$ cat config.mk
export PLATFORM = ihp-sg13g2
export DESIGN_NAME = saida_display_io_flat
export DESIGN_NICKNAME = d
export VERILOG_FILES = /design/src/rtl/saida_display_io_pkg.sv /design/src/rtl/saida_display_io_if.sv /design/src/rtl/saida_display_io_bcd_to_seg7.sv /design/src/rtl/saida_display_io.sv /design/src/flat_wrapper.sv
export SDC_FILE = /design/constraint.sdc
export NUM_CORES = 1
export LEC_CHECK = 0
export ABC_CLOCK_PERIOD_IN_PS = 2690
export BUFFER_PORTS_ARGS = -buffer_cell sg13g2_buf_2
export CAP_MARGIN = 40
export CORE_MARGIN = 17
export CORE_UTILIZATION = 40
export CTS_CLUSTER_SIZE = 5
export DETAILED_ROUTE_END_ITERATION = 10
export REMOVE_ABC_BUFFERS = 1
export SLEW_MARGIN = 20
export SYNTH_ARGS = -nofsm -noshare
export SYNTH_HDL_FRONTEND = slang
export SYNTH_SLANG_ARGS = --single-unit
$ cat constraint.sdc
create_clock -name clk -period 2.69 [get_ports clk]
set_clock_uncertainty 0.05 [all_clocks]
set_input_delay 0.269 -clock clk [delete_from_list [all_inputs] [get_ports clk]]
set_output_delay 0.269 -clock clk [all_outputs]
set_load 0.1 [all_outputs]
$ cat src/rtl/saida_display_io_pkg.sv
// Shared definitions for the processor IO blocks:
// FSM state encoding and active-low 7-segment patterns.
package io_pkg;

    typedef enum logic [1:0] {
        IDLE   = 2'd0,
        SHIFT  = 2'd1,
        UPDATE = 2'd2
    } state_t;

    // Segment order {g,f,e,d,c,b,a}, a lit segment is 0
    localparam logic [6:0] SEG_0     = 7'h40;
    localparam logic [6:0] SEG_1     = 7'h79;
    localparam logic [6:0] SEG_2     = 7'h24;
    localparam logic [6:0] SEG_3     = 7'h30;
    localparam logic [6:0] SEG_4     = 7'h19;
    localparam logic [6:0] SEG_5     = 7'h12;
    localparam logic [6:0] SEG_6     = 7'h02;
    localparam logic [6:0] SEG_7     = 7'h78;
    localparam logic [6:0] SEG_8     = 7'h00;
    localparam logic [6:0] SEG_9     = 7'h10;
    localparam logic [6:0] SEG_BLANK = 7'h7F;

    function automatic logic [6:0] seg7_pattern(input logic [3:0] d);
        logic [6:0] p;
        p = SEG_BLANK;
        unique case (d)
            4'd0:    p = SEG_0;
            4'd1:    p = SEG_1;
            4'd2:    p = SEG_2;
            4'd3:    p = SEG_3;
            4'd4:    p = SEG_4;
            4'd5:    p = SEG_5;
            4'd6:    p = SEG_6;
            4'd7:    p = SEG_7;
            4'd8:    p = SEG_8;
            4'd9:    p = SEG_9;
            default: p = SEG_BLANK;
        endcase
        return p;
    endfunction

endpackage

$ cat src/rtl/saida_display_io_if.sv
// Processor OUT port bundle: write strobe and data in,
// busy/done handshake and the segment drive back out.
interface saida_display_io_if #(
    parameter int DATA_W = 16,
    parameter int DIGITS = 5
);
    logic                  out_en;
    logic [DATA_W-1:0]     out_data;
    logic                  busy;
    logic                  done;
    logic [7*DIGITS-1:0]   seg;

    modport master (
        output out_en, out_data,
        input  busy, done, seg
    );

    modport slave (
        input  out_en, out_data,
        output busy, done, seg
    );
endinterface

$ cat src/rtl/saida_display_io_bcd_to_seg7.sv
// One 7-segment digit: BCD nibble to active-low pattern,
// forced dark when the blank flag is set.
module bcd_to_seg7
    import io_pkg::*;
(
    input  logic [3:0] digit,
    input  logic       blank,
    output logic [6:0] seg
);

    // Pattern lookup with blank override
    always_comb begin
        seg = SEG_BLANK;
        if (!blank) begin
            seg = seg7_pattern(digit);
        end
    end

endmodule

$ cat src/rtl/saida_display_io.sv
// Processor output port: latches a word, converts it to BCD
// by shift-add-3 and drives blanked 7-segment displays.
module saida_display_io
    import io_pkg::*;
#(
    parameter int DATA_W = 16,
    parameter int DIGITS = 5
) (
    input  logic             clk,
    input  logic             reset_n,
    saida_display_io_if.slave bus
);

    localparam int BW = 4 * DIGITS;
    localparam int CW = $clog2(DATA_W + 1);

    state_t            state;
    state_t            state_nx;
    logic [DATA_W-1:0] bin;
    logic [BW-1:0]     bcd;
    logic [BW-1:0]     bcd_adj;
    logic [BW-1:0]     bcd_shl;
    logic [CW-1:0]     cnt;
    logic [BW-1:0]     disp_digits;
    logic              disp_valid;
    logic [DIGITS-1:0] blank;

    // State register
    always_ff @(posedge clk or negedge reset_n) begin
        if (!reset_n) state <= IDLE;
        else          state <= state_nx;
    end

    // Next state: one load, DATA_W shifts, one update cycle
    always_comb begin
        state_nx = state;
        unique case (state)
            IDLE:    if (bus.out_en) state_nx = SHIFT;
            SHIFT:   if (cnt == CW'(1)) state_nx = UPDATE;
            UPDATE:  state_nx = IDLE;
            default: state_nx = IDLE;
        endcase
    end

    // Add 3 to every nibble >= 5, then shift in the next bin bit
    always_comb begin
        bcd_adj = '0;
        for (int i = 0; i < DIGITS; i++) begin
            if (bcd[4*i +: 4] >= 4'd5)
                bcd_adj[4*i +: 4] = bcd[4*i +: 4] + 4'd3;
            else
                bcd_adj[4*i +: 4] = bcd[4*i +: 4];
        end
        bcd_shl = {bcd_adj[BW-2:0], bin[DATA_W-1]};
    end

    // Conversion datapath and display latch; the display is
    // loaded on the last shift so UPDATE already shows it
    always_ff @(posedge clk or negedge reset_n) begin
        if (!reset_n) begin
            bin         <= '0;
            bcd         <= '0;
            cnt         <= '0;
            disp_digits <= '0;
            disp_valid  <= 1'b0;
        end else begin
            unique case (state)
                IDLE: begin
                    if (bus.out_en) begin
                        bin <= bus.out_data;
                        bcd <= '0;
                        cnt <= CW'(DATA_W);
                    end
                end
                SHIFT: begin
                    bcd <= bcd_shl;
                    bin <= {bin[DATA_W-2:0], 1'b0};
                    cnt <= cnt - CW'(1);
                    if (cnt == CW'(1)) begin
                        disp_digits <= bcd_shl;
                        disp_valid  <= 1'b1;
                    end
                end
                default: ;
            endcase
        end
    end

    // Leading-zero blank chain, walking down from the top digit
    always_comb begin
        logic zero_above;
        zero_above = 1'b1;
        blank      = '1;
        for (int i = DIGITS - 1; i >= 0; i--) begin
            zero_above = zero_above && (disp_digits[4*i +: 4] == 4'd0);
            blank[i]   = !disp_valid || ((i > 0) && zero_above);
        end
    end

    for (genvar g = 0; g < DIGITS; g++) begin : g_dig
        bcd_to_seg7 u_seg (
            .digit (disp_digits[4*g +: 4]),
            .blank (blank[g]),
            .seg   (bus.seg[7*g +: 7])
        );
    end

    assign bus.busy = (state != IDLE);
    assign bus.done = (state == UPDATE);

endmodule

$ cat src/flat_wrapper.sv
// flat-port wrapper written by rule: the top's interface ports become plain ports
module saida_display_io_flat import io_pkg::*;
#(
    parameter int DATA_W = 16,
    parameter int DIGITS = 5
)
  (clk, reset_n, bus_out_en, bus_out_data, bus_busy, bus_done, bus_seg);
  saida_display_io_if #(.DATA_W(DATA_W), .DIGITS(DIGITS)) bus_i ();
  input  logic clk;
  input  logic reset_n;
  input wire logic [$bits(bus_i.out_en)-1:0] bus_out_en;
  input wire logic [$bits(bus_i.out_data)-1:0] bus_out_data;
  output wire logic [$bits(bus_i.busy)-1:0] bus_busy;
  output wire logic [$bits(bus_i.done)-1:0] bus_done;
  output wire logic [$bits(bus_i.seg)-1:0] bus_seg;
  assign bus_i.out_en = bus_out_en;
  assign bus_i.out_data = bus_out_data;
  assign bus_busy = bus_i.busy;
  assign bus_done = bus_i.done;
  assign bus_seg = bus_i.seg;
  saida_display_io #(.DATA_W(DATA_W), .DIGITS(DIGITS)) u_core (.clk(clk), .reset_n(reset_n), .bus(bus_i));
endmodule
$ cat ihp-sg13g2_excerpts/config.mk
# Excerpt of ihp-sg13g2/config.mk
# A value set with ?= is a default, which the design's own settings replace.
export DONT_USE_CELLS += \
sg13g2_lgcp_1 \
sg13g2_sighold \
sg13g2_slgcp_1 \
sg13g2_dfrbp_2
export IO_PLACER_V ?= Metal2
export IO_PLACER_H ?= Metal3
export CORE_MARGIN ?= 17.5
export PLACE_DENSITY ?= 0.65
export MIN_ROUTING_LAYER    ?= Metal2
export MAX_ROUTING_LAYER    ?= Metal5
$ cat ihp-sg13g2_excerpts/tech.lef
# Excerpt of ihp-sg13g2/lef/sg13g2_tech.lef
LAYER Metal2
  TYPE ROUTING ;
  DIRECTION VERTICAL ;
  PITCH 0.48 ;
  WIDTH 0.20 ;
END Metal2
LAYER Metal3
  TYPE ROUTING ;
  DIRECTION HORIZONTAL ;
  PITCH 0.42 ;
  WIDTH 0.20 ;
END Metal3
LAYER Metal4
  TYPE ROUTING ;
  DIRECTION VERTICAL ;
  PITCH 0.48 ;
  WIDTH 0.20 ;
END Metal4
LAYER Metal5
  TYPE ROUTING ;
  DIRECTION HORIZONTAL ;
  PITCH 0.42 ;
  WIDTH 0.20 ;
END Metal5
# Excerpt of ihp-sg13g2/lef/sg13g2_stdcell.lef
SITE CoreSite
  CLASS CORE ;
  SIZE 0.48 BY 3.78 ;
END CoreSite
$ cat ihp-sg13g2_excerpts/setRC.tcl
# Excerpt of ihp-sg13g2/setRC.tcl
# kohm/um and pF/um, for estimates until the routed wires are extracted.
set_layer_rc -layer Metal2 -resistance 2.53519E-03 -capacitance 1.69121E-04
set_layer_rc -layer Metal3 -resistance 1.54329E-03 -capacitance 1.82832E-04
set_layer_rc -layer Metal4 -resistance 6.31424E-04 -capacitance 1.66454E-04
set_layer_rc -layer Metal5 -resistance 6.84051E-04 -capacitance 8.57431E-05
set_wire_rc -signal -resistance 2.07259E-03 -capacitance 1.73072E-04
set_wire_rc -clock -resistance 2.48603E-03 -capacitance 1.44812E-04
$ cat ihp-sg13g2_excerpts/cells.lib
/* An excerpt, not the whole library; the values are those that the flow read. It holds, for a
   selection of cell families, the type with the most instances after synthesis of the first run.
   Some cells of the worst setup path after synthesis of the first run are included. Some of that
   path's arcs have their delay table, with only the index points near the path's slews and loads.
   Of an arc's conditions, only those that set its delay on the path are kept. Everything else is
   left out. */
/* ihp-sg13g2/lib/sg13g2_stdcell_typ_1p20V_25C.lib */
library (sg13g2_stdcell_typ_1p20V_25C) {
  delay_model : table_lookup;
  capacitive_load_unit (1,pf);
  leakage_power_unit : "1pW";
  time_unit : "1ns";
  voltage_unit : "1V";
  nom_temperature : 25;
  nom_voltage : 1.2;
  operating_conditions (sg13g2_stdcell_typ_1p20V_25C) {
    process : 1;
    temperature : 25;
    voltage : 1.2;
  }
  lu_table_template (TIMING_DELAY_7x7ds1) {
    variable_1 : input_net_transition;
    variable_2 : total_output_net_capacitance;
  }
  cell (sg13g2_a21oi_1) {
    area : 9.072;
    cell_leakage_power : 114.477;
    pin (Y) {
      direction : "output";
      function : "!((A1*A2)+B1)";
      timing () {
        related_pin : "B1";
        timing_sense : negative_unate;
        timing_type : combinational;
        when : "(A1 * !A2)";
        cell_rise (TIMING_DELAY_7x7ds1) {
          index_1 ("0.0186, 0.0966");
          index_2 ("0.001, 0.0234");
          values ( \
            "0.0442518, 0.177882", \
            "0.0714742, 0.213119" \
          );
        }
      }
    }
    pin (A1) {
      direction : "input";
      capacitance : 0.00301392;
      rise_capacitance : 0.00298592;
      fall_capacitance : 0.00304192;
    }
    pin (A2) {
      direction : "input";
      capacitance : 0.00304949;
      rise_capacitance : 0.00309582;
      fall_capacitance : 0.00300316;
    }
    pin (B1) {
      direction : "input";
      capacitance : 0.00287829;
      rise_capacitance : 0.0029488;
      fall_capacitance : 0.00280779;
    }
  }
  cell (sg13g2_buf_1) {
    area : 7.2576;
    pin (X) {
      direction : "output";
      function : "A";
      timing () {
        related_pin : "A";
        timing_sense : positive_unate;
        timing_type : combinational;
        cell_fall (TIMING_DELAY_7x7ds1) {
          index_1 ("0.0186, 0.0966");
          index_2 ("0.0234, 0.039");
          values ( \
            "0.107891, 0.142774", \
            "0.142136, 0.177085" \
          );
        }
      }
    }
    pin (A) {
      direction : "input";
      capacitance : 0.00226339;
      rise_capacitance : 0.00229273;
      fall_capacitance : 0.00223405;
    }
  }
  cell (sg13g2_dfrbpq_1) {
    area : 48.9888;
    cell_leakage_power : 510.516;
    pin (Q) {
      direction : "output";
      function : "IQ";
      timing () {
        related_pin : "CLK";
        timing_sense : non_unate;
        timing_type : rising_edge;
        cell_fall (TIMING_DELAY_7x7ds1) {
          index_1 ("0.0186, 0.0966");
          index_2 ("0.001, 0.0234");
          values ( \
            "0.154285, 0.209118", \
            "0.191894, 0.246853" \
          );
        }
      }
    }
    pin (CLK) {
      direction : "input";
      capacitance : 0.00276968;
      rise_capacitance : 0.00296935;
      fall_capacitance : 0.00253673;
    }
    pin (D) {
      direction : "input";
      capacitance : 0.00141962;
      rise_capacitance : 0.00140953;
      fall_capacitance : 0.00142972;
    }
    pin (RESET_B) {
      direction : "input";
      capacitance : 0.00508666;
      rise_capacitance : 0.00509659;
      fall_capacitance : 0.00507838;
    }
    ff (IQ,IQN) {
      clear : "RESET_B'";
      clocked_on : "CLK";
      next_state : "D";
    }
  }
  cell (sg13g2_mux2_1) {
    area : 18.144;
    cell_leakage_power : 246.339;
    pin (X) {
      direction : "output";
      function : "(!S*A0)+(S*A1)";
    }
    pin (A0) {
      direction : "input";
      capacitance : 0.00278055;
      rise_capacitance : 0.00282301;
      fall_capacitance : 0.00273808;
    }
    pin (A1) {
      direction : "input";
      capacitance : 0.00288461;
      rise_capacitance : 0.0029269;
      fall_capacitance : 0.00284232;
    }
    pin (S) {
      direction : "input";
      capacitance : 0.00505031;
      rise_capacitance : 0.00509659;
      fall_capacitance : 0.00500403;
    }
  }
  cell (sg13g2_nand2_1) {
    area : 7.2576;
    cell_leakage_power : 81.2456;
    pin (Y) {
      direction : "output";
      function : "!(A*B)";
    }
    pin (A) {
      direction : "input";
      capacitance : 0.00288593;
      rise_capacitance : 0.00292764;
      fall_capacitance : 0.00284422;
    }
    pin (B) {
      direction : "input";
      capacitance : 0.00297812;
      rise_capacitance : 0.00309603;
      fall_capacitance : 0.0028602;
    }
  }
  cell (sg13g2_nand2b_1) {
    area : 9.072;
    pin (Y) {
      direction : "output";
      function : "!(!A_N*B)";
      timing () {
        related_pin : "A_N";
        timing_sense : positive_unate;
        timing_type : combinational;
        cell_rise (TIMING_DELAY_7x7ds1) {
          index_1 ("0.0186, 0.0966");
          index_2 ("0.001, 0.0234, 0.039");
          values ( \
            "0.0520899, 0.117563, 0.161084", \
            "0.0854411, 0.151485, 0.195193" \
          );
        }
      }
    }
    pin (A_N) {
      direction : "input";
      capacitance : 0.00224218;
      rise_capacitance : 0.0022721;
      fall_capacitance : 0.00221226;
    }
    pin (B) {
      direction : "input";
      capacitance : 0.00302537;
      rise_capacitance : 0.00314371;
      fall_capacitance : 0.00290704;
    }
  }
  cell (sg13g2_nand4_1) {
    area : 10.8864;
    pin (Y) {
      direction : "output";
      function : "!(A*B*C*D)";
      timing () {
        related_pin : "D";
        timing_sense : negative_unate;
        timing_type : combinational;
        cell_fall (TIMING_DELAY_7x7ds1) {
          index_1 ("0.0186, 0.0966, 0.174");
          index_2 ("0.0648, 0.108");
          values ( \
            "0.585524, 0.924268", \
            "0.615797, 0.954387", \
            "0.639755, 0.978807" \
          );
        }
      }
    }
    pin (A) {
      direction : "input";
      capacitance : 0.00287103;
      rise_capacitance : 0.00290247;
      fall_capacitance : 0.00283958;
    }
    pin (B) {
      direction : "input";
      capacitance : 0.00301034;
      rise_capacitance : 0.00310698;
      fall_capacitance : 0.00291369;
    }
    pin (C) {
      direction : "input";
      capacitance : 0.00302907;
      rise_capacitance : 0.00313842;
      fall_capacitance : 0.00291972;
    }
    pin (D) {
      direction : "input";
      capacitance : 0.00299934;
      rise_capacitance : 0.00312127;
      fall_capacitance : 0.00287742;
    }
  }
  cell (sg13g2_o21ai_1) {
    area : 9.072;
    cell_leakage_power : 126.64;
    pin (Y) {
      direction : "output";
      function : "!((A1+A2)*B1)";
    }
    pin (A1) {
      direction : "input";
      capacitance : 0.00337155;
      rise_capacitance : 0.00346418;
      fall_capacitance : 0.00327892;
    }
    pin (A2) {
      direction : "input";
      capacitance : 0.0033406;
      rise_capacitance : 0.00352754;
      fall_capacitance : 0.00315366;
    }
    pin (B1) {
      direction : "input";
      capacitance : 0.00320963;
      rise_capacitance : 0.00329962;
      fall_capacitance : 0.00311964;
    }
  }
}
# == Word level (Yosys, flattened, before mapping) ==
# Memories as Yosys holds them, arrays and structs flattened.
# Cells that the tools add are included.
# classes
n_addsub,6
order_cmp,5
n_eq_ne,5
n_mux,19
reduce_logical,18
# op_table
op,n
$pmux W20 S2,1
$mux W7,5
$pmux W16 S2,1
$ge A4 B3 Y1 const B,5
$mux W20,1
$add A4 B2 Y4 const B,4
$logic_not A4 Y1,4
$mux W16,1
$mux W4,4
$pmux W5 S2,1
$reduce_and A2 Y1,3
$eq A5 B1 Y1 const B,1
$mux W5,1
$sub A5 B1 Y5 const B,1
$logic_or A1 B1 Y1,4
$mux W2,2
$pmux W2 S2,1
$reduce_bool A2 Y1,2
$add A3 B2 Y3 const B,1
$logic_and A1 B1 Y1,3
$mux W3,1
$eq A2 B1 Y1 const B,1
$eq A2 B2 Y1 const B,1
$logic_not A2 Y1,1
other kinds (3),3
# totals
reg_bits,64
rom_bits,560
input_bits,19
memories,5
# mem_list
name,words,word_bits,rd,rd_clocked_by_memory_dff,write_ports,line,source
(no name shown),16,7,1,0,0,saida_display_io_pkg.sv:27,unique case (d)
(no name shown),16,7,1,0,0,saida_display_io_pkg.sv:27,
(no name shown),16,7,1,0,0,saida_display_io_pkg.sv:27,
(no name shown),16,7,1,0,0,saida_display_io_pkg.sv:27,
(no name shown),16,7,1,0,0,saida_display_io_pkg.sv:27,

# == Logic depth before layout (Yosys ltp) ==
# Gate-level depths: netlist of the first run.
# logic_depth
word_depth,6
depth_mapped,8
depth_no_buf,4

# == Cells and area by module ==
# Synthesis of the first run repeated with hierarchy kept, for this count alone.
# hier_totals
cells_unflattened,469
area_unflattened_um2,7320.6
# by_module_without_submodules
module,instances,cells_each,area_per_inst_um2,seq_area_each_um2
saida_display_io,1,317,5742.2,3135.3
bcd_to_seg7 (u_core.g_dig[0].u_seg ...),3,28,288.5,0.0
bcd_to_seg7 (u_core.g_dig[1].u_seg),1,33,361.1,0.0
bcd_to_seg7 (u_core.g_dig[2].u_seg),1,35,352.0,0.0

# == Worst setup path after synthesis of the first run ==
# No wires, ideal clock.
# synth_path
kind,flip-flop to output port
from,register u_core.disp_digits[3]
to,output bus_seg[6]
arrival_ns,1.314
required_ns,2.371
slack_ns,1.057
stages_incl_launch_ff,5
path_buffers,1
cell_sequence,dfrbpq_1 > buf_1 > a21oi_1 > nand2b_1 > nand4_1
# synth_via
elab_chain_cells,2
# synth_lines
element,line,source
"start, declared",saida_display_io.sv:24,logic [BW-1:0] disp_digits;
"start signal, assigned",saida_display_io.sv:80,disp_digits <= bcd_shl;
$mem_v2 Z16 W7,n/a,
$mux W7,saida_display_io_bcd_to_seg7.sv:14,if (!blank) begin
"end, declared",flat_wrapper.sv:15,output wire logic [$bits(bus_i.seg)-1:0] bus_seg;
# Every way passes these cells.

# == Worst setup path after layout of the first run ==
# layout_path
from,register u_core.disp_digits[17]
to,output bus_seg[7]
# layout_via
elab_chain_cells,6
# layout_lines
element,line,source
$logic_not A4 Y1,saida_display_io.sv:95,zero_above = zero_above && (disp_digits[4*i +: 4] == 4'd0);
$logic_and A1 B1 Y1 (3 in series),saida_display_io.sv:95,
$logic_or A1 B1 Y1,saida_display_io.sv:96,blank[i] = !disp_valid || ((i > 0) && zero_above);
$mux W7,saida_display_io_bcd_to_seg7.sv:14,
# Every way passes these cells.

# == Use of the excerpt's cells after synthesis of the first run ==
# synth_cell_usage
lib_cell,n,area_um2
o21ai_1,84,762.0
dfrbpq_1,64,3135.3
nand2_1,40,290.3
a21oi_1,36,326.6
mux2_1,35,635.0
nand2b_1,11,99.8
buf_1,6,43.5
nand4_1,2,21.8
other types (26),205,2196.9
all cells,483,7511.3

# == Slew, load and delay along the worst setup path after synthesis of the first run ==
# No wires, ideal clock.
# synth_launch
kind,flip-flop to output port
launch_clk_at_ns,0.0000
# synth_arcs
lib_cell,pins,edge_in_out,in_slew_ns,fanout,load_cap_pF,arc_delay_ns,t_out_ns
dfrbpq_1,CLK to Q,rise to fall,0.0000,3,0.0079,0.1622,0.1622
buf_1,A to X,fall to fall,0.0343,10,0.0286,0.1264,0.2886
a21oi_1,B1 to Y,fall to rise,0.0954,1,0.0023,0.0791,0.3677
nand2b_1,A_N to Y,rise to rise,0.0590,1,0.0031,0.0756,0.4433
nand4_1,D to Y,rise to fall,0.0432,1,0.1000,0.8710,1.3143
# synth_capture
arrival_ns,1.3143
required_ns,2.3710
slack_ns,1.0567

==> flow_metrics.tcl, run 1 <==
set metrics [dict create \
    wire_per_inst_um 21.6 \
    dr_wl_metal3_mm 5.48 \
    rr_endpoint "u_core.bin[11]$_DFFE_PN0P_" \
    nNetsFinal 581 \
    ios 56 \
    cap_violations 0 \
    firstDrtPassIters 4 \
    start_util_pct 41.6 \
    ys_seq_area_share_pct 41.7 \
    fp.dieW_um 171 \
    worst_pin_slew_ns 0.339 \
    finalCriticalPeriod_ns 1.87 \
    grt_start_max_net_pins 17 \
    wirelength_metal2_mm 6.36 \
    die_area_um2 29300 \
    cts_tree "built" \
    status "finished, violations left" \
    netlist_area_um2 7510 \
    period_share_pct 69.7 \
    tns_ns 0 \
    fin_util_pct 44.6 \
    diodes 0 \
    rows 35 \
    finalSetupViolCount 0 \
    grt_util_all_layers_pct 5.80 \
    fmax_mhz 534 \
    wl_metal4_um 273 \
    gp_congestion 0.494 \
    root_buffer "buf_4" \
    taps 0 \
    worst_setup_path_end_kind "output pin" \
    finalHoldViolCount 0 \
    htreeDepth 4 \
    ys.flop_type "dfrbpq_1" \
    reg2reg_from "u_core.state[0]$_DFFE_PN0P_" \
    port_buffers 55 \
    antenna_found_initial 0 \
    clk_latency_ns 0.33 \
    grt_overflow 0 \
    ctsResizeCount 0 \
    critPathKind "reg2out" \
    violations "max-fanout violations" \
    rrSetupSlack_ns 1.20 \
    rsz0062_at_grt "false" \
    cts_setup_buffers 0 \
    drv_slew 0 \
    drc 0 \
    path_clk_slew_ns 0.03 \
    cts_made_buffers 17 \
    crit_fanout 6 \
    routed_wirelength_mm 12.1 \
    layout_common_cells "o21ai_1 (84), dfrbpq_1 (64), buf_2 (55), buf_1 (54), nand2_1 (40)" \
    syn_area_per_cell_um2 15.6 \
    hold_path.class "in2async" \
    ys_ff_latch 64 \
    required_ns 2.37 \
    worst_r2r_path_depth 5 \
    hold_buffers 0 \
    final_common_cell "o21ai_1" \
    cp-start-kind "register" \
    dpl.hpwl_mm 9.38 \
    num_vias 3409 \
    vias_per_cell 6.09 \
    ant_nets 0 \
    syn_inst 483 \
    cp_data_arrival_time_ns 1.55 \
    coreArea_um2 18000 \
    drv_fanout 1 \
    grt_pass1_vias 3436 \
    cts_buffer_depth 2 \
    clock-sinks 64 \
    max_slew_margin_pct 86.5 \
    synth.distinct_cells 34 \
    grt_pass1_wl_mm 20.1 \
    synth_warnings 1 \
    die_h_um 171 \
    drt-initial-drc-count 136 \
    layout-drive-gt1-share_pct 14.3 \
    areaGrowthSynthToFinish_pct 6.98 \
]
==> worst max-delay path, stage by stage (launching register included) <==
cell and delay [ns]:
dfrbpq_1 0.21, or3_1 0.21, nor4_2 0.29, a21oi_2 0.20
o21ai_1 0.08, buf_2 0.24
==> routing by layer <==
| layer | track usage, % | vias to the layer above | share of wire, % |
|---|---|---|---|
| Metal1 | - | 1850 | - |
| Metal2 | 14.0 | 1501 | 52 |
| Metal3 | 9.56 | 58 | 45 |
| Metal4 | 0.140 | 0 | 2.3 |
| Metal5 | 0 | - | 0 |
==> cell usage after synthesis (2+ instances only) <==
| cell type | instances | area share [%] |
|---|---|---|
| o21ai_1 | 84 | 10 |
| dfrbpq_1 | 64 | 42 |
| nand2_1 | 40 | 3.9 |
| a21oi_1 | 36 | 4.3 |
| mux2_1 | 35 | 8.5 |
| nor2_1 | 34 | 3.3 |
| inv_1 | 27 | 2.0 |
| nor3_1 | 20 | 2.4 |
| buf_2 | 19 | 2.3 |
| buf_8 | 18 | 5.7 |
| nand3_1 | 18 | 2.2 |
| nor2b_1 | 13 | 1.6 |
| nand2b_1 | 11 | 1.3 |
| xnor2_1 | 10 | 1.9 |
| a22oi_1 | 9 | 1.3 |
| buf_1 | 6 | 0.58 |
| or2_1 | 6 | 0.72 |
| a21o_1 | 5 | 0.85 |
| buf_4 | 5 | 0.97 |
| and2_1 | 3 | 0.36 |
| a21oi_2 | 2 | 0.39 |
| nand3b_1 | 2 | 0.34 |
| nand4_1 | 2 | 0.29 |
| nor4_1 | 2 | 0.29 |
| nor4_2 | 2 | 0.58 |
| or3_1 | 2 | 0.34 |
==> registers in the layout, indices dropped and copies added (netlist names) <==
name	cells
u_core.state	2
u_core.bcd	20
u_core.disp_digits	20
u_core.bin	16
u_core.cnt	5
u_core.disp_valid	1
==> area by class of cell <==
class	instances	area, um^2
clock buffer	17	392
fill	1127	10000
inverter	28	154
multi-input combinational	342	3460
sequential	64	3140
timing repair buffer	109	891
==> through the flow <==
step | hold WS, ns | instances | setup slack, ns | area (um^2)
floorplan | 0.232 | 434 | 0.517 | 6750
global placement | 0.232 | 543 | 1.18 | 7640
detailed placement | 0.239 | 543 | 1.12 | 7640
CTS | 0.137 | 560 | 0.759 | 8040
global route | 0.118 | 560 | 0.651 | 8040
finish | 0.135 | 560 | 0.816 | 8040
==> cell families (layout without fill, tap and decap cells) <==
group                     Yosys count  in the layout  synth area share (%)
xor gates and xnor gates           11             11                  2.13
muxes                              36             36                  8.72
and+or+nand+nor                   158            158                  18.0
buffers and inverters              77            154                  12.2
AOI/OAI and AO/OA                 137            137                  17.2
DFF                                64             64                  41.7
==> how the worst max path moves through the flow <==
stage / to / slack, ns / start
5_1_grt: bus_seg[14] / 0.65 / u_core.disp_digits[17]$_DFFE_PN0P_
2_1_floorplan: u_core.disp_digits[8]$_DFFE_PN0P_ / 0.52 / u_core.state[0]$_DFFE_PN0P_
3_3_place_gp: bus_seg[8] / 1.18 / u_core.disp_digits[15]$_DFFE_PN0P_
6_report: bus_seg[7] / 0.82 / u_core.disp_digits[17]$_DFFE_PN0P_
3_5_place_dp: bus_seg[7] / 1.12 / u_core.disp_digits[17]$_DFFE_PN0P_
4_1_cts: bus_seg[7] / 0.76 / u_core.disp_digits[17]$_DFFE_PN0P_
Power of run 1 is not shown: default switching activity piles up to over one toggle a cycle in this logic, so the estimate is an artifact.
==> inputs of run 2 (changes only) <==
Settings changed: ABC_CLOCK_PERIOD_IN_PS 2690 to 1800.
Clock period 2.69 ns to 1.8 ns, I/O delays scaled along.
==> flow_metrics.tcl, run 2 (same netlist as run 1, synthesis figures left out) <==
set metrics [dict create \
    taps 0 \
    max_slew_margin_pct 78.2 \
    antenna_found_initial 0 \
    drt-initial-drc-count 157 \
    ant_nets 0 \
    gp_congestion 0.499 \
    placed_cell_area_um2 7680 \
    drv_fanout 1 \
    root_buffer "buf_4" \
    dr_wl_metal3_mm 5.50 \
    cts_made_buffers 17 \
    rows 35 \
    drc 0 \
    worst_setup_path_end_kind "output pin" \
    crit_fanout 8 \
    finalCriticalPeriod_ns 1.71 \
    die_area_um2 29300 \
    firstDrtPassIters 4 \
    dpl.hpwl_mm 9.43 \
    stdcell_area_um2 8210 \
    vias_per_cell 6.17 \
    nNetsFinal 585 \
    coreArea_um2 18000 \
    cap_violations 0 \
    required_ns 1.57 \
    start_util_pct 41.6 \
    layout-drive-gt1-share_pct 15.2 \
    clk_latency_ns 0.33 \
    htreeDepth 4 \
    grt_pass1_vias 3459 \
    drv_slew 0 \
    hold_path.class "in2reg" \
    fp.dieW_um 171 \
    routed_wirelength_mm 12.4 \
    wl_metal4_um 371 \
    finalHoldViolCount 0 \
    worst_pin_slew_ns 0.547 \
    cts_tree "built" \
    areaGrowthSynthToFinish_pct 9.30 \
    critPathKind "reg2out" \
    die_h_um 171 \
    grt_overflow 0 \
    finalSetupViolCount 0 \
    num_vias 3479 \
    hold_buffers 0 \
    cts_buffer_depth 2 \
    wirelength_metal2_mm 6.53 \
    cp-start-kind "register" \
    grt_pass1_wl_mm 20.2 \
    ios 56 \
    cp_data_arrival_time_ns 1.48 \
    fmax_mhz 586 \
    period_share_pct 94.8 \
    clock-sinks 64 \
    wire_per_inst_um 22.0 \
    final_common_cell "o21ai_1" \
    grt_util_all_layers_pct 5.96 \
    grt_start_max_net_pins 17 \
    port_buffers 55 \
    holdWs_ns 0.0754 \
    diodes 0 \
    path_clk_slew_ns 0.03 \
    layout_common_cells "o21ai_1 (84), dfrbpq_1 (64), buf_1 (52), buf_2 (48), nand2_1 (40)" \
    status "finished, violations left" \
    violations "max-fanout violations" \
    reg_top3 "u_core.bcd x20, u_core.disp_digits x20, u_core.bin x16" \
]
==> run 2: cell count changes in the layout (fill, tap and decap cells not counted) <==
cell	before	now
buf_4	1	7
buf_1	54	52
buf_2	55	48
buf_8	16	23
==> run 2: final timing paths <==
check,cells past startpoint,slack (ns),endpoint,startpoint
hold / removal,4,0.08,u_core.bin[0]$_DFFE_PN0P_,bus_out_data[0]
hold reg to reg,2,0.24,u_core.disp_digits[2]$_DFFE_PN0P_,u_core.disp_digits[2]$_DFFE_PN0P_
setup reg to reg,5,0.43,u_core.bin[4]$_DFFE_PN0P_,u_core.state[0]$_DFFE_PN0P_
min in group asynchronous,2,0.18,u_core.bin[13]$_DFFE_PN0P_,reset_n
max in group asynchronous,3,1.19,u_core.disp_digits[4]$_DFFE_PN0P_,reset_n
setup / recovery,5,0.09,bus_seg[7],u_core.disp_digits[9]$_DFFE_PN0P_
==> run 2: area by class of cell <==
class	instances	area, um^2
multi-input cells	342	3460
fillers	1085	9820
repair buffers	113	1070
flip-flops and latches	64	3140
clock buffers	17	392
inverters	28	154
==> run 2: stage by stage <==
step	cells	setup TNS, ns	worst slack (ns)	util (%)
2_1_floorplan	434	-10.12	-0.373	-
3_3_place_gp	545	0	0.363	42.6
3_5_place_dp	545	0	0.334	42.6
4_1_cts	564	0	0.0463	44.9
5_1_grt	564	-0.00387	-0.00387	45.5
6_report	564	0	0.0939	45.5
==> run 2: worst max-delay path, stage by stage, from the launching register on <==
cell      delay [ns]
dfrbpq_1        0.24
nor4_1          0.32
and3_1          0.21
a21oi_2         0.11
o21ai_1         0.07
buf_4           0.19
==> run 2: repair_timing <==
item / in CTS / in global routing
pin swaps: 1 / 1
setup buffers: 2 / 0
gates cloned: 0 / 0
resized for setup: 0 / 18
setup endpoints to repair: 17 / 12
==> run 2: per-layer routing <==
layer | vias to the layer above | global-route usage, % | part of all wire (%)
Metal2 | 1550 | 14.5 | 53
Metal3 | 65 | 9.66 | 44
Metal4 | 2 | 0.171 | 3.0
Metal1 | 1862 | - | -
Metal5 | - | 0 | 0.11
Power of run 2 is left out for the same reason.
==> inputs of run 3 (changes only) <==
Settings changed: RECOVER_POWER set to 25.
==> flow_metrics.tcl, run 3 (same netlist as run 1, synthesis figures left out) <==
set metrics [dict create \
    cts_made_buffers 17 \
    cp_cell_sequence "nor4_1 > and3_1 > a21oi_2 > o21ai_1 > buf_4" \
    grt_overflow 0 \
    wire_per_inst_um 22.0 \
    rrSetupSlack_ns 0.43 \
    cp-start-kind "register" \
    cp_data_arrival_time_ns 1.48 \
    rows 35 \
    cts_buffer_depth 2 \
    critPathKind "reg2out" \
    grt_util_all_layers_pct 5.96 \
    grt_start_max_net_pins 17 \
    ios 56 \
    clk_latency_ns 0.33 \
    layout_common_cells "o21ai_1 (84), dfrbpq_1 (64), buf_1 (53), buf_2 (47), nand2_1 (40)" \
    layout-drive-gt1-share_pct 15.1 \
    violations "max-fanout violations" \
    cts_tree "built" \
    status "finished, violations left" \
    die_area_um2 29300 \
    hold_buffers 0 \
    fp.dieW_um 171 \
    cap_violations 0 \
    taps 0 \
    max_slew_margin_pct 78.2 \
    worst_pin_slew_ns 0.547 \
    drc 0 \
    tns_ns 0 \
    areaGrowthSynthToFinish_pct 9.28 \
    clock-sinks 64 \
    finalHoldViolCount 0 \
    crit_path_max_incr_delay_ns 0.32 \
    die_h_um 171 \
    fmax_mhz 586 \
    root_buffer "buf_4" \
    num_vias 3479 \
    nFillCells 1086 \
    path_clk_slew_ns 0.03 \
    routed_wirelength_mm 12.4 \
    cp_slowest_cell "nor4_1" \
    nNetsFinal 585 \
    worst_setup_path_end_kind "output pin" \
    antenna_found_initial 0 \
    port_buffers 55 \
    drv_fanout 1 \
    crit_fanout 8 \
    ant_nets 0 \
    htreeDepth 4 \
    grt_pass1_wl_mm 20.2 \
    diodes 0 \
    vias_per_cell 6.17 \
    reg_top3 "u_core.bcd x20, u_core.disp_digits x20, u_core.bin x16" \
    dpl.hpwl_mm 9.43 \
    drv_slew 0 \
    final_common_cell "o21ai_1" \
    finalCriticalPeriod_ns 1.71 \
    drt-initial-drc-count 156 \
    firstDrtPassIters 4 \
    required_ns 1.57 \
    coreArea_um2 18000 \
    period_share_pct 94.8 \
    finalSetupViolCount 0 \
    gp_congestion 0.499 \
    grt_pass1_vias 3459 \
    start_util_pct 41.6 \
    hold_path.class "in2reg" \
]
==> run 3: path summary, 6_finish.rpt <==
| check | from | endpoint | cells past startpoint |
|---|---|---|---|
| max | u_core.disp_digits[9]$_DFFE_PN0P_ | bus_seg[7] | 5 |
| min | bus_out_data[0] | u_core.bin[0]$_DFFE_PN0P_ | 4 |
| max reg2reg | u_core.state[0]$_DFFE_PN0P_ | u_core.bin[4]$_DFFE_PN0P_ | 5 |
| min reg2reg | u_core.disp_digits[2]$_DFFE_PN0P_ | u_core.disp_digits[2]$_DFFE_PN0P_ | 2 |
| max in group asynchronous | reset_n | u_core.disp_digits[4]$_DFFE_PN0P_ | 3 |
| min in group asynchronous | reset_n | u_core.bin[13]$_DFFE_PN0P_ | 2 |
==> run 3: metrics by stage <==
step	instances	cell area (um^2)	setup WS (ns)	util, %	hold WS, ns
floorplan	434	6750	-0.373	-	0.227
global placement	545	7680	0.363	42.6	0.233
detailed placement	545	7680	0.334	42.6	0.242
CTS	564	8090	0.0463	44.9	0.0610
global route	564	8210	-0.00387	45.5	0.0492
finish	564	8210	0.0939	45.5	0.0754
==> run 3: per-layer routing <==
metal | global-route usage, % | wire length [um]
Metal2 | 14.5 | 6530
Metal3 | 9.66 | 5500
Metal4 | 0.171 | 371
Metal5 | 0 | 14
==> run 3: cell type report <==
class / instances / area [um^2] / share of cell area, %
Sequential cell: 64 / 3140 / 38.2
Timing Repair Buffer: 113 / 1060 / 13.0
Inverter: 28 / 154 / 1.88
Clock buffer: 17 / 392 / 4.77
Multi-Input combinational cell: 342 / 3460 / 42.2
==> run 3: what timing repair did <==
item                                    in CTS  in global routing
gates resized for setup                      0                 18
pin swaps                                    1                  1
setup buffers                                2                  0
endpoints found under the setup margin      17                 12
endpoints found under the hold margin        0                  0
==> run 3: critical path: cells and delay by family (launching register included) <==
family                 cells  cell delay [ns]
AO/OA/AOI/OAI              2             0.18
buffers and inverters      1             0.19
flip-flops                 1             0.24
AND/OR/NAND/NOR            2             0.53
Power of run 3 is left out for the same reason.
